The PDK used here is IHP SG13G2 with a modified .lib file: the timing, capacitance and power values were changed, while the .lef, .gds and wire RC files are unchanged. All results below are for the modified .lib, and differ from what the original PDK gives.

===== config.mk =====
export PLATFORM = ihp-sg13g2
export DESIGN_NAME = mem_port_arbiter
export DESIGN_NICKNAME = d
export VERILOG_FILES = /design/src/rtl/global_types.sv /design/src/rtl/mem_arb_pkg.sv /design/src/rtl/mem_port_arbiter.sv
export SDC_FILE = /design/constraint.sdc
export NUM_CORES = 1
export LEC_CHECK = 0
export BUFFER_PORTS_ARGS = -buffer_cell sg13g2_buf_4
export CORE_ASPECT_RATIO = 1.75
export CORE_UTILIZATION = 26
export CTS_BUF_LIST = sg13g2_buf_8
export DETAILED_ROUTE_END_ITERATION = 12
export GPL_ROUTABILITY_DRIVEN = 1
export LIB_FILES = /design/modified/sg13g2_stdcell_typ_1p20V_25C.lib
export PLACE_DENSITY = 0.52
export SLEW_MARGIN = 20
export SYNTH_ARGS = -nofsm -noshare
export SYNTH_HDL_FRONTEND = slang
export SYNTH_SLANG_ARGS = --single-unit
export TNS_END_PERCENT = 30

===== constraint.sdc =====
create_clock -name clock -period 3.6 [get_ports clock]
set_clock_uncertainty 0.05 [all_clocks]
set_input_delay 0.18 -clock clock [delete_from_list [all_inputs] [get_ports clock]]
set_output_delay 0.18 -clock clock [all_outputs]
set_load 0.005 [all_outputs]

===== src/rtl/global_types.sv =====
// Project-wide scalar type aliases shared across datapath blocks.
package global_types;

    typedef logic [31:0] logic32;

endpackage


===== src/rtl/mem_arb_pkg.sv =====
// Types and default constants for the instruction/data memory port arbiter.
package mem_arb_pkg;

    typedef enum logic [1:0] {
        IDLE   = 2'd0,
        BUSY_I = 2'd1,
        BUSY_D = 2'd2
    } arb_state_t;

    typedef enum logic {
        OWNER_I = 1'b0,
        OWNER_D = 1'b1
    } owner_t;

    localparam int MAX_IF_WAIT_DEF = 4;
    localparam int TIMEOUT_DEF     = 16;

endpackage


===== src/rtl/mem_port_arbiter.sv =====
// Arbitrates one single-port memory between instruction fetch and data access.
// Data wins by default; a saturating wait counter forces a fetch grant after
// MAX_IF_WAIT consecutive data grants. Every access passes through IDLE, and a
// BUSY access that never sees mem_ready is aborted after TIMEOUT cycles.
module mem_port_arbiter
    import mem_arb_pkg::*;
    import global_types::*;
#(
    parameter int MAX_IF_WAIT = MAX_IF_WAIT_DEF,
    parameter int TIMEOUT     = TIMEOUT_DEF
) (
    input  logic        clock,
    input  logic        reset,
    input  logic        if_req,
    input  logic [31:0] if_addr,
    output logic [31:0] if_rdata,
    output logic        if_stall,
    input  logic        dm_req,
    input  logic        dm_we,
    input  logic [31:0] dm_addr,
    input  logic [31:0] dm_wdata,
    output logic [31:0] dm_rdata,
    output logic        dm_stall,
    output logic        mem_req,
    output logic        mem_we,
    output logic [31:0] mem_addr,
    output logic [31:0] mem_wdata,
    input  logic [31:0] mem_rdata,
    input  logic        mem_ready,
    output logic        bus_error
);

    localparam int WAIT_W = $clog2(MAX_IF_WAIT + 1);
    localparam int TO_W   = (TIMEOUT > 1) ? $clog2(TIMEOUT) : 1;

    arb_state_t        state;
    logic [WAIT_W-1:0] wait_cnt;
    logic [TO_W-1:0]   to_cnt;
    logic32            if_hold;
    logic32            dm_hold;

    logic   grant_any;
    owner_t winner;
    logic   timeout_hit;
    logic   if_done;
    logic   dm_done;

    // Pick the IDLE winner: data first unless fetch has waited long enough.
    always_comb begin
        grant_any = if_req | dm_req;
        winner    = OWNER_D;
        if (if_req && (!dm_req || wait_cnt == WAIT_W'(MAX_IF_WAIT))) begin
            winner = OWNER_I;
        end
    end

    // An abort counts as completion so the requester is never stuck stalled.
    assign timeout_hit = (state != IDLE) && !mem_ready && (to_cnt == TO_W'(TIMEOUT - 1));
    assign if_done     = (state == BUSY_I) && (mem_ready || timeout_hit);
    assign dm_done     = (state == BUSY_D) && (mem_ready || timeout_hit);
    assign if_stall    = if_req & ~if_done;
    assign dm_stall    = dm_req & ~dm_done;

    // Read data bypasses the holding register in the completion cycle; stores never touch it.
    assign if_rdata = ((state == BUSY_I) && mem_ready) ? mem_rdata : if_hold;
    assign dm_rdata = ((state == BUSY_D) && mem_ready && !mem_we) ? mem_rdata : dm_hold;

    // Arbitration FSM with registered memory-side outputs, counters and read holding registers.
    always_ff @(posedge clock) begin
        if (reset) begin
            state     <= IDLE;
            mem_req   <= 1'b0;
            mem_we    <= 1'b0;
            mem_addr  <= '0;
            mem_wdata <= '0;
            if_hold   <= '0;
            dm_hold   <= '0;
            wait_cnt  <= '0;
            to_cnt    <= '0;
            bus_error <= 1'b0;
        end else begin
            case (state)
                IDLE: begin
                    to_cnt <= '0;
                    if (!grant_any) begin
                        wait_cnt <= '0;
                    end else if (winner == OWNER_I) begin
                        state     <= BUSY_I;
                        mem_req   <= 1'b1;
                        mem_we    <= 1'b0;
                        mem_addr  <= if_addr;
                        mem_wdata <= '0;
                        wait_cnt  <= '0;
                    end else begin
                        state     <= BUSY_D;
                        mem_req   <= 1'b1;
                        mem_we    <= dm_we;
                        mem_addr  <= dm_addr;
                        mem_wdata <= dm_wdata;
                        if (!if_req) begin
                            wait_cnt <= '0;
                        end else if (wait_cnt != WAIT_W'(MAX_IF_WAIT)) begin
                            wait_cnt <= wait_cnt + WAIT_W'(1);
                        end
                    end
                end
                BUSY_I, BUSY_D: begin
                    if (mem_ready) begin
                        state   <= IDLE;
                        mem_req <= 1'b0;
                        to_cnt  <= '0;
                        if (state == BUSY_I) begin
                            if_hold <= mem_rdata;
                        end else if (!mem_we) begin
                            dm_hold <= mem_rdata;
                        end
                    end else if (timeout_hit) begin
                        state     <= IDLE;
                        mem_req   <= 1'b0;
                        to_cnt    <= '0;
                        bus_error <= 1'b1;
                    end else begin
                        to_cnt <= to_cnt + TO_W'(1);
                    end
                end
                default: begin
                    state   <= IDLE;
                    mem_req <= 1'b0;
                end
            endcase
        end
    end

endmodule


===== ihp-sg13g2_excerpts/config.mk =====
# From ihp-sg13g2/config.mk (excerpt)
# The design's config.mk overrides what is set with ?=.
export DONT_USE_CELLS += \
sg13g2_lgcp_1 \
sg13g2_sighold \
sg13g2_slgcp_1 \
sg13g2_dfrbp_2
export CORE_MARGIN ?= 17.5
export PLACE_DENSITY ?= 0.65
export MIN_ROUTING_LAYER    ?= Metal2
export MAX_ROUTING_LAYER    ?= Metal5

===== ihp-sg13g2_excerpts/tech.lef =====
# From ihp-sg13g2/lef/sg13g2_tech.lef (excerpt)
LAYER Metal2
  TYPE ROUTING ;
  DIRECTION VERTICAL ;
  PITCH 0.48 ;
  WIDTH 0.20 ;
END Metal2
LAYER Metal3
  TYPE ROUTING ;
  DIRECTION HORIZONTAL ;
  PITCH 0.42 ;
  WIDTH 0.20 ;
END Metal3
LAYER Metal4
  TYPE ROUTING ;
  DIRECTION VERTICAL ;
  PITCH 0.48 ;
  WIDTH 0.20 ;
END Metal4
LAYER Metal5
  TYPE ROUTING ;
  DIRECTION HORIZONTAL ;
  PITCH 0.42 ;
  WIDTH 0.20 ;
END Metal5
# From ihp-sg13g2/lef/sg13g2_stdcell.lef (excerpt)
SITE CoreSite
  CLASS CORE ;
  SIZE 0.48 BY 3.78 ;
END CoreSite

===== ihp-sg13g2_excerpts/setRC.tcl =====
# From ihp-sg13g2/setRC.tcl (excerpt)
# Resistance in kohm and capacitance in pF, per um of wire. Final timing uses extracted values instead.
set_layer_rc -layer Metal2 -resistance 2.53519E-03 -capacitance 1.69121E-04
set_layer_rc -layer Metal3 -resistance 1.54329E-03 -capacitance 1.82832E-04
set_layer_rc -layer Metal4 -resistance 6.31424E-04 -capacitance 1.66454E-04
set_layer_rc -layer Metal5 -resistance 6.84051E-04 -capacitance 8.57431E-05
set_wire_rc -signal -resistance 2.07259E-03 -capacitance 1.73072E-04
set_wire_rc -clock -resistance 2.48603E-03 -capacitance 1.44812E-04

===== ihp-sg13g2_excerpts/modified/cells.lib =====
/* Modified .lib (not the original IHP SG13G2 values) */
/* An excerpt, not the whole library; the values are the modified ones that the flow read. It holds,
   for a selection of cell families, the type with the most total area after synthesis. It also
   covers part of the worst setup path after synthesis. Delay tables are given for some arcs of that
   path, cut to the rows and columns near its slews and loads. Of an arc's conditions, only those
   that set its delay on the path are kept. The other tables are samples, cut to their first index
   points. Everything else is left out. */
/* /design/modified/sg13g2_stdcell_typ_1p20V_25C.lib (modified) */
library (sg13g2_stdcell_typ_1p20V_25C) {
  delay_model : table_lookup;
  capacitive_load_unit (1,pf);
  leakage_power_unit : "1pW";
  time_unit : "1ns";
  voltage_unit : "1V";
  nom_voltage : 1.2;
  power_lut_template (POWER_7x7ds1) {
    variable_1 : input_transition_time;
    variable_2 : total_output_net_capacitance;
  }
  lu_table_template (TIMING_DELAY_7x7ds1) {
    variable_1 : input_net_transition;
    variable_2 : total_output_net_capacitance;
  }
  power_lut_template (passive_POWER_7x1ds1) {
    variable_1 : input_transition_time;
  }
  cell (sg13g2_a21o_2) {
    area : 14.5152;
    pin (X) {
      direction : "output";
      function : "((A1*A2)+B1)";
      max_capacitance : 0.6;
      timing () {
        related_pin : "A1";
        timing_sense : positive_unate;
        timing_type : combinational;
        when : "!B1";
        cell_rise (TIMING_DELAY_7x7ds1) {
          index_1 ("0.174, 0.3294");
          index_2 ("0.001, 0.0468");
          values ( \
            "0.160357, 0.244512", \
            "0.202622, 0.290878" \
          );
        }
      }
    }
    pin (A1) {
      direction : "input";
      capacitance : 0.00373936;
    }
    pin (A2) {
      direction : "input";
      capacitance : 0.00373117;
    }
    pin (B1) {
      direction : "input";
      capacitance : 0.0035456;
    }
  }
  cell (sg13g2_a21oi_1) {
    area : 9.072;
    cell_leakage_power : 65.2519;
    pin (Y) {
      direction : "output";
      function : "!((A1*A2)+B1)";
      max_capacitance : 0.3;
    }
    pin (A1) {
      direction : "input";
      capacitance : 0.00388796;
    }
    pin (A2) {
      direction : "input";
      capacitance : 0.00393384;
    }
    pin (B1) {
      direction : "input";
      capacitance : 0.00371299;
    }
  }
  cell (sg13g2_and2_1) {
    area : 9.072;
    cell_leakage_power : 85.3182;
    pin (X) {
      direction : "output";
      function : "(A*B)";
      max_capacitance : 0.3;
      timing () {
        related_pin : "A";
        timing_sense : positive_unate;
        timing_type : combinational;
        cell_rise (TIMING_DELAY_7x7ds1) {
          index_1 ("0.0186, 0.0966, 0.174");
          index_2 ("0.001, 0.0234");
          values ( \
            "0.0822089, 0.167502", \
            "0.122124, 0.208624", \
            "0.148318, 0.235842" \
          );
        }
      }
    }
    pin (A) {
      direction : "input";
      capacitance : 0.00274596;
    }
    pin (B) {
      direction : "input";
      capacitance : 0.00273901;
    }
  }
  cell (sg13g2_buf_1) {
    area : 7.2576;
    pin (X) {
      direction : "output";
      function : "A";
      max_capacitance : 0.3;
      timing () {
        related_pin : "A";
        timing_sense : positive_unate;
        timing_type : combinational;
        cell_rise (TIMING_DELAY_7x7ds1) {
          index_1 ("0.0186, 0.0966");
          index_2 ("0.039, 0.0648, 0.108");
          values ( \
            "0.230392, 0.334688, 0.508905", \
            "0.279669, 0.3838, 0.558285" \
          );
        }
      }
    }
    pin (A) {
      direction : "input";
      capacitance : 0.00212759;
    }
  }
  cell (sg13g2_buf_8) {
    area : 23.5872;
    cell_leakage_power : 526.444;
    pin (X) {
      direction : "output";
      function : "A";
      max_capacitance : 2.4;
    }
    pin (A) {
      direction : "input";
      capacitance : 0.00805183;
    }
  }
  cell (sg13g2_dfrbpq_1) {
    area : 48.9888;
    cell_leakage_power : 393.097;
    pin (Q) {
      direction : "output";
      function : "IQ";
      max_capacitance : 0.3;
      timing () {
        related_pin : "CLK";
        timing_sense : non_unate;
        timing_type : rising_edge;
        cell_fall (TIMING_DELAY_7x7ds1) {
          index_1 ("0.0186, 0.0966");
          index_2 ("0.001, 0.0234, 0.039");
          values ( \
            "0.168171, 0.227939, 0.265667", \
            "0.209164, 0.26907, 0.306947" \
          );
        }
      }
    }
    pin (CLK) {
      direction : "input";
      capacitance : 0.00387755;
      internal_power () {
        rise_power (passive_POWER_7x1ds1) {
          index_1 ("0.0186, 0.0966");
          values ( \
            "0.0118201, 0.0114067" \
          );
        }
      }
    }
    pin (D) {
      direction : "input";
      capacitance : 0.00198747;
    }
    pin (RESET_B) {
      direction : "input";
      capacitance : 0.00712132;
    }
    ff (IQ,IQN) {
      clear : "RESET_B'";
      clocked_on : "CLK";
      next_state : "D";
    }
  }
  cell (sg13g2_inv_1) {
    area : 5.4432;
    cell_leakage_power : 30.8716;
    pin (Y) {
      direction : "output";
      function : "!(A)";
      max_capacitance : 0.3;
      timing () {
        related_pin : "A";
        timing_sense : negative_unate;
        timing_type : combinational;
        cell_rise (TIMING_DELAY_7x7ds1) {
          index_1 ("0.0186, 0.0966, 0.174");
          index_2 ("0.001, 0.0234, 0.039");
          values ( \
            "0.0205647, 0.0848969, 0.128137", \
            "0.0398334, 0.127379, 0.172342", \
            "0.0494593, 0.16103, 0.211237" \
          );
        }
      }
    }
    pin (A) {
      direction : "input";
      capacitance : 0.00352696;
    }
  }
  cell (sg13g2_mux2_1) {
    area : 18.144;
    cell_leakage_power : 123.169;
    pin (X) {
      direction : "output";
      function : "(!S*A0)+(S*A1)";
      max_capacitance : 0.3;
      timing () {
        related_pin : "A0";
        timing_sense : positive_unate;
        timing_type : combinational;
        cell_rise (TIMING_DELAY_7x7ds1) {
          index_1 ("0.0186, 0.0966, 0.174");
          index_2 ("0.001, 0.0234, 0.039");
          values ( \
            "0.0917597, 0.173782, 0.225339", \
            "0.133007, 0.215416, 0.267085", \
            "0.161076, 0.244522, 0.296357" \
          );
        }
      }
      internal_power () {
        related_pin : "S";
        rise_power (POWER_7x7ds1) {
          index_1 ("0.0186, 0.0966");
          index_2 ("0.001, 0.0234");
          values ( \
            "0.0087137, 0.00907908", \
            "0.00862601, 0.00897286" \
          );
        }
      }
    }
    pin (A0) {
      direction : "input";
      capacitance : 0.00319763;
    }
    pin (A1) {
      direction : "input";
      capacitance : 0.0033173;
    }
    pin (S) {
      direction : "input";
      capacitance : 0.00580786;
    }
  }
  cell (sg13g2_nand3_1) {
    area : 9.072;
    cell_leakage_power : 48.8235;
    pin (Y) {
      direction : "output";
      function : "!(A*B*C)";
      max_capacitance : 0.3;
      timing () {
        related_pin : "A";
        timing_sense : negative_unate;
        timing_type : combinational;
        cell_rise (TIMING_DELAY_7x7ds1) {
          index_1 ("0.0966, 0.174");
          index_2 ("0.001, 0.0234");
          values ( \
            "0.0665472, 0.178697", \
            "0.0824074, 0.224806" \
          );
        }
      }
      internal_power () {
        related_pin : "C";
        rise_power (POWER_7x7ds1) {
          index_1 ("0.0186, 0.0966");
          index_2 ("0.001, 0.0234");
          values ( \
            "0.00232837, 0.00234017", \
            "0.00211818, 0.00223454" \
          );
        }
      }
    }
    pin (A) {
      direction : "input";
      capacitance : 0.00400288;
    }
    pin (B) {
      direction : "input";
      capacitance : 0.00418319;
    }
    pin (C) {
      direction : "input";
      capacitance : 0.00414105;
    }
  }
  cell (sg13g2_nor2_1) {
    area : 7.2576;
    cell_leakage_power : 44.7787;
    pin (Y) {
      direction : "output";
      function : "!(A+B)";
      max_capacitance : 0.3;
    }
    pin (A) {
      direction : "input";
      capacitance : 0.00349678;
    }
    pin (B) {
      direction : "input";
      capacitance : 0.00335692;
    }
  }
  cell (sg13g2_nor2_2) {
    area : 10.8864;
    pin (Y) {
      direction : "output";
      function : "!(A+B)";
      max_capacitance : 0.3;
      timing () {
        related_pin : "A";
        timing_sense : negative_unate;
        timing_type : combinational;
        cell_rise (TIMING_DELAY_7x7ds1) {
          index_1 ("0.0186, 0.0966, 0.174");
          index_2 ("0.001, 0.0234");
          values ( \
            "0.065395, 0.176297", \
            "0.104129, 0.227251", \
            "0.12382, 0.266812" \
          );
        }
      }
    }
    pin (A) {
      direction : "input";
      capacitance : 0.00667382;
    }
    pin (B) {
      direction : "input";
      capacitance : 0.00644497;
    }
  }
  cell (sg13g2_o21ai_1) {
    area : 9.072;
    cell_leakage_power : 100.046;
    pin (Y) {
      direction : "output";
      function : "!((A1+A2)*B1)";
      max_capacitance : 0.3;
      timing () {
        related_pin : "A1";
        timing_sense : negative_unate;
        timing_type : combinational;
        cell_rise (TIMING_DELAY_7x7ds1) {
          index_1 ("0.0186, 0.0966, 0.174");
          index_2 ("0.001, 0.0234, 0.039");
          values ( \
            "0.0835519, 0.279534, 0.41373", \
            "0.119185, 0.32004, 0.45459", \
            "0.142355, 0.354706, 0.489749" \
          );
        }
      }
    }
    pin (A1) {
      direction : "input";
      capacitance : 0.00461902;
    }
    pin (A2) {
      direction : "input";
      capacitance : 0.00457662;
    }
    pin (B1) {
      direction : "input";
      capacitance : 0.00439719;
    }
  }
  cell (sg13g2_or2_1) {
    area : 9.072;
    cell_leakage_power : 57.4475;
    pin (X) {
      direction : "output";
      function : "(A+B)";
      max_capacitance : 0.3;
      timing () {
        related_pin : "A";
        timing_sense : positive_unate;
        timing_type : combinational;
        cell_rise (TIMING_DELAY_7x7ds1) {
          index_1 ("0.0186, 0.0966");
          index_2 ("0.001, 0.0234");
          values ( \
            "0.0834227, 0.181065", \
            "0.138425, 0.236841" \
          );
        }
      }
    }
    pin (A) {
      direction : "input";
      capacitance : 0.00227125;
    }
    pin (B) {
      direction : "input";
      capacitance : 0.00211335;
    }
  }
  cell (sg13g2_tiehi) {
    area : 7.2576;
    cell_leakage_power : 20.9038;
    pin (L_HI) {
      direction : "output";
      function : "1";
    }
  }
  cell (sg13g2_xor2_1) {
    area : 14.5152;
    cell_leakage_power : 109.042;
    pin (X) {
      direction : "output";
      function : "(A^B)";
      max_capacitance : 0.3;
      timing () {
        related_pin : "A";
        timing_sense : non_unate;
        timing_type : combinational;
        cell_rise (TIMING_DELAY_7x7ds1) {
          index_1 ("0.0186, 0.0966");
          index_2 ("0.001, 0.0234, 0.039");
          values ( \
            "0.0886766, 0.287907, 0.42436", \
            "0.131883, 0.337888, 0.474785" \
          );
        }
      }
    }
    pin (A) {
      direction : "input";
      capacitance : 0.00804338;
    }
    pin (B) {
      direction : "input";
      capacitance : 0.00718985;
    }
  }
}

The following results are with the modified .lib, not the original.
Word level (Yosys, flattened, before mapping) --
Index checks and enable logic that the tools add are counted. Widths: inputs -> output; s select.
Word-level totals: logic and storage cells 72, register bits after elaboration 140, input bits 134, output and inout bits 133
Cells by class: bitwise logic cells 8, reduce and logical (&&, ||, !) cells 23, muxes and demuxes 21, equal/unequal tests 8, $add $sub $neg 2
Operators with widths (count):
- $mux 32 | 4
- $mux 3 | 4
- $logic_and 1x1->1 | 8
- $mux 2 | 4
- $mux 4 | 2
- $pmux 4 s2 | 1
- $ne 3x3->1 const B | 2
- $reduce_and 2->1 | 3
- $reduce_and 3->1 | 2
- $not 1->1 | 5
- $add 4x1->4 const B | 1
- $eq 4x4->1 const B | 1
- $mux 1 | 4
- $ne 4x2->1 const B | 1
- $pmux 2 s2 | 1
- $reduce_and 4->1 | 1
- $reduce_bool 2->1 | 2
- $add 3x1->3 const B | 1
- $eq 3x3->1 const B | 1
- $logic_not 1->1 | 3
- $and 1x1->1 | 2
- $eq 2x1->1 const B | 1
- $eq 2x2->1 const B | 1
- $logic_not 2->1 | 1
- 5 further kinds | 6

Logic depth before layout (Yosys ltp) --
word-level depth 7, gate-level depth with buffers 7, gate-level depth less buffers 4

Least setup slack after synthesis --
No wires, ideal clock.
kind flip-flop to flip-flop, start register wait_cnt[0], end register mem_addr[10], slack 2.133 ns, cell stages (with the launch flop) 8, data required time 3.410 ns, arrival 1.278 ns, library setup time 0.140 ns, period minus slack after synthesis 1.467 ns, path buffers 3, path through dfrbpq_1 > buf_8 > nor2_2 > a21o_2 > buf_8 > buf_1 > nand3_1 > nand3_1
On the way: word-level cells in the longest chain between the ends 4
Ends and longest elaborated chain:
- start, declared | line mem_port_arbiter.sv:37 | logic [WAIT_W-1:0] wait_cnt;
- start signal, assigned | line mem_port_arbiter.sv:103 | wait_cnt <= wait_cnt + WAIT_W'(1);
- $eq 3x3->1 | line mem_port_arbiter.sv:52 | if (if_req && (!dm_req || wait_cnt == WAIT_W'(MAX_IF_WAIT))) begin
- $logic_or 1x1->1 | line mem_port_arbiter.sv:52
- $logic_and 1x1->1 | line mem_port_arbiter.sv:52
- $mux 32 | line mem_port_arbiter.sv:87 | end else if (winner == OWNER_I) begin
- end signal, assigned | line mem_port_arbiter.sv:91 | mem_addr <= if_addr;
- end signal, assigned | line mem_port_arbiter.sv:98 | mem_addr <= dm_addr;
- end, declared | line mem_port_arbiter.sv:26 | output logic [31:0] mem_addr,
Every way passes these cells. A chain may end at the register's enable or synchronous reset.

Worst setup path in the final report --
start register state[0], end output if_rdata[31]
On the way: word-level cells in the longest chain between the ends 3
Ends and longest elaborated chain:
- start, declared | line mem_port_arbiter.sv:36 | arb_state_t state;
- start signal, assigned | line mem_port_arbiter.sv:71 | state <= IDLE;
- start signal, assigned | line mem_port_arbiter.sv:88 | state <= BUSY_I;
- start signal, assigned | line mem_port_arbiter.sv:95 | state <= BUSY_D;
- $eq 2x1->1 | line mem_port_arbiter.sv:65 | assign if_rdata = ((state == BUSY_I) && mem_ready) ? mem_rdata : if_hold;
- $logic_and 1x1->1 | line mem_port_arbiter.sv:65
- $mux 32 | line mem_port_arbiter.sv:65
- end, declared | line mem_port_arbiter.sv:16 | output logic [31:0] if_rdata,
Every way passes these cells.

Cells and area after synthesis, for the excerpt's cell types --
Instances and area:
- dfrbpq_1 | count 140, area 6858.4 um^2
- mux2_1 | count 66, area 1197.5 um^2
- nand3_1 | count 130, area 1179.4 um^2
- and2_1 | count 70, area 635.0 um^2
- buf_8 | count 20, area 471.7 um^2
- a21oi_1 | count 40, area 362.9 um^2
- buf_1 | count 22, area 159.7 um^2
- nor2_1 | count 12, area 87.1 um^2
- o21ai_1 | count 5, area 45.4 um^2
- xor2_1 | count 3, area 43.5 um^2
- inv_1 | count 4, area 21.8 um^2
- nor2_2 | count 2, area 21.8 um^2
- or2_1 | count 2, area 18.1 um^2
- a21o_2 | count 1, area 14.5 um^2
- tiehi | count 1, area 7.3 um^2
- types not in the excerpt (18) | count 106, area 1173.8 um^2
- total | count 624, area 12297.9 um^2

Slew, load and delay along the worst setup path after synthesis --
No wires, ideal clock.
Start of the path: kind flip-flop to flip-flop, launch clock arrival 0.0000 ns
Arc by arc:
- dfrbpq_1 | arc CLK->Q, edges rise->fall, input transition 0.0000 ns, fanout 1, load 0.0079 pF, arc delay 0.1768 ns, arrival at the output 0.1768 ns
- buf_8 | arc A->X, edges fall->fall, input transition 0.0374 ns, fanout 4, load 0.0225 pF, arc delay 0.1154 ns, arrival at the output 0.2922 ns
- nor2_2 | arc A->Y, edges fall->rise, input transition 0.0357 ns, fanout 4, load 0.0230 pF, arc delay 0.1855 ns, arrival at the output 0.4778 ns
- a21o_2 | arc A1->X, edges rise->rise, input transition 0.1929 ns, fanout 1, load 0.0082 pF, arc delay 0.1788 ns, arrival at the output 0.6566 ns
- buf_8 | arc A->X, edges rise->rise, input transition 0.0429 ns, fanout 5, load 0.0154 pF, arc delay 0.1063 ns, arrival at the output 0.7629 ns
- buf_1 | arc A->X, edges rise->rise, input transition 0.0326 ns, fanout 10, load 0.0431 pF, arc delay 0.2558 ns, arrival at the output 1.0186 ns
- nand3_1 | arc C->Y, edges rise->fall, input transition 0.2656 ns, fanout 1, load 0.0040 pF, arc delay 0.1825 ns, arrival at the output 1.2011 ns
- nand3_1 | arc A->Y, edges fall->rise, input transition 0.1203 ns, fanout 1, load 0.0020 pF, arc delay 0.0767 ns, arrival at the output 1.2778 ns
At the end point: arrival 1.2778 ns, data required time 3.4104 ns, slack 2.1327 ns

The following results are with the modified .lib, not the original.
==> impl_metrics.tcl <==
set metrics [dict create \
    cp_data_required_time_ns 3.37 \
    start_util_pct 26.5 \
    die_y_microns 323 \
    power_switching_share_pct 19.5 \
    crit_path_start "state[0]" \
    grt_pass1_wl_microns 48700 \
    seq_power_share_pct 54.8 \
    die_width_microns 199 \
    via_count 6009 \
    intPower_mw 3.52 \
    cts.sinks 140 \
    tap_cells 0 \
    ios 267 \
    finalSetupViolations 0 \
    cpMaxStageDelayCell "nand2_1" \
    cts_buffers 49 \
    tns_ns 0 \
    tritoncts "done" \
    period_minus_slack_ns 2.93 \
    fin_area_sq_um 20100 \
    num_antenna_cells 0 \
    worst_ep_arrival_time_ns 2.70 \
    htree_levels 5 \
    yosys_warnings 1 \
    reg2regPathDepth 7 \
    gp_congestion 0.563 \
    nets 1351 \
    hp-start "mem_ready" \
    synth_area_sq_um 12300 \
    reg2reg_from "state[0]" \
    run_status "complete, but fails checks" \
    setup_slack_ns 0.666 \
    final_cell_mix "buf_4 (266), dfrbpq_1 (140), tiehi (140)" \
    cpMostUsedCell "buf_1" \
    crit_chain "buf_1 -> nor2b_2 -> nand2_1 -> buf_1 -> mux2_1 -> buf_4" \
    antenna_found_initial 0 \
    ys_seq_elements 140 \
    switchingPower_uw 853 \
    grt.total_usage_pct 6.90 \
    ant_nets 0 \
    syn_to_final_growth_pct 63.4 \
    drive_gt1_share_pct 30.8 \
    reg2reg_slack_ns 0.75 \
    drv_fanout 1 \
    clockPowerShare_pct 33.1 \
    combPwrFrac_pct 12.1 \
    p_per_area_nw_per_um2 218 \
    hold_path.class "input port to register" \
    max_freq_mhz 341 \
    syn_area_per_cell_sq_um 19.7 \
    dr.first_iter.drc_count 185 \
    fin_crit_sh_pct 81.5 \
    core_area_sq_um 46400 \
    drt-wirelength-per-cell_microns 26.4 \
    layout_commonest_cell "buf_4" \
    post-route-util_pct 43.3 \
    worstPathMaxFanout 8 \
    hold-path-cell-count 4 \
    clockBufferDepth 3 \
    dp_hpwl_microns 25700 \
    drc 0 \
    leakagePower_nw 766 \
    clk_pin_slew_ns 0.04 \
    synth_cell_types 33 \
    rows 75 \
    worstHoldEndpoint "to_cnt[0]" \
    cp-end-kind "primary output" \
    hold_viol 0 \
    worst_slew_pin_slew_ns 0.508 \
    violations "max-fanout violations" \
    cts-root-buf "buf_8" \
    slew_headroom_pct 79.8 \
    io_buffers 266 \
    viasPerCell 4.90 \
    dp_worst_setup_slack_ns 1.06 \
    worst-setup-path-type "register to primary output" \
    postRouteWirelength_microns 32400 \
    nFillCells 2820 \
    synth_flop_cell "dfrbpq_1" \
    grt_max_degree 17 \
    rsz0062_at_grt "no" \
    synth_seq_area_share_pct 55.8 \
    synthCells 624 \
    place_area_sq_um 16800 \
    die_area_sq_um 64300 \
    clk_latency_ns 0.48 \
    vdd_drop_max_uv 2170 \
    drt_pass1_iterations 4 \
    start_kind "register" \
    overflow 0 \
    cpPeakStageDelay_ns 0.50 \
    slew_violations 0 \
    r2r-end "mem_addr[10]" \
    maxCapViolations 0 \
    grt_pass1_vias 6623 \
]
-- power groups by stage --
stage          combinational [mW]  clock (mW)  sequential, mW
2_1_floorplan               0.237           0            2.42
3_3_place_gp                0.446           0            2.42
3_5_place_dp                0.444           0            2.43
4_1_cts                     0.535        1.48            2.40
5_1_grt                     0.580        1.57            2.40
6_report                    0.530        1.45            2.40
-- Yosys cell counts, drive strengths merged, types with 2 or more instances --
cell type,instances,area share [%]
inv,4,0.18
nand2b,2,0.15
buf,56,7.1
a21oi,42,3.2
nand2,74,5.8
dfrbpq,140,56
a22oi,2,0.18
nor3,2,0.21
mux2,66,9.7
nand3,130,9.6
and2,70,5.2
o21ai,5,0.37
nor2b,4,0.35
nor2,14,0.89
a21o,2,0.22
xor2,3,0.35
or2,2,0.15
-- flip-flops by register name, summed over array words and instances, names as in the netlist --
name / count
bus_error: 1
dm_hold: 32
if_hold: 32
mem_addr: 32
mem_req: 1
mem_wdata: 32
mem_we: 1
state: 2
to_cnt: 4
wait_cnt: 3
-- critical path: cells and delay by family, from the launching register on --
family	cells	cell delay (ns)
DFF	1	0.28
and+or+nand+nor	2	0.82
buffers and inverters	3	0.86
muxes	1	0.26
-- how the worst max path moves through the flow --
| stage | depth (start not counted) | slack, ns | end |
|---|---|---|---|
| finish | 6 | 0.67 | if_rdata[31] |
| floorplan | 7 | 2.13 | mem_addr[10] |
| global placement | 6 | 1.10 | if_rdata[7] |
| detailed placement | 6 | 1.06 | if_rdata[31] |
| global route | 6 | 0.34 | if_rdata[7] |
| CTS | 6 | 0.51 | if_rdata[31] |
-- area by class of cell --
class	instances	area (sq um)	area share [%]
Clock buffer	49	1160	5.75
Clock inverter	12	65.3	0.325
Inverter	4	21.8	0.108
Multi-Input combinational cell	423	4540	22.6
Sequential cell	140	6860	34.1
Tie cell	140	1020	5.06
Timing Repair Buffer	459	6440	32.0
-- metrics by stage --
step	std cells	power, mW	hold WS (ns)
5_1_grt	1227	4.55	0.0792
3_3_place_gp	1037	2.87	0.289
3_5_place_dp	1037	2.87	0.289
4_1_cts	1224	4.42	0.000323
2_1_floorplan	763	2.65	0.267
6_report	1227	4.37	0.0985
-- kinds of logic after synthesis --
kind of cell,after synthesis,share of synthesized area (%)
simple gates,301,22.6
flops,140,55.8
mux,66,9.74
buf+inv,60,7.24
compound gates,52,4.07
xor+xnor,4,0.472
other cells,1,0.0590
-- per-layer routing --
metal	routed length (microns)	up-vias	track usage, %
Metal5	0	-	0
Metal4	209	0	0
Metal3	13700	45	10.4
Metal2	18500	2668	18.0
Metal1	-	3296	-
-- timing repair --
item	4_1_cts	5_1_grt
gates resized for setup	0	0
setup buffers	0	0
hold endpoints to repair	117	5
hold buffers	126	3
No activity file was read; power rests on OpenSTA's default activity.
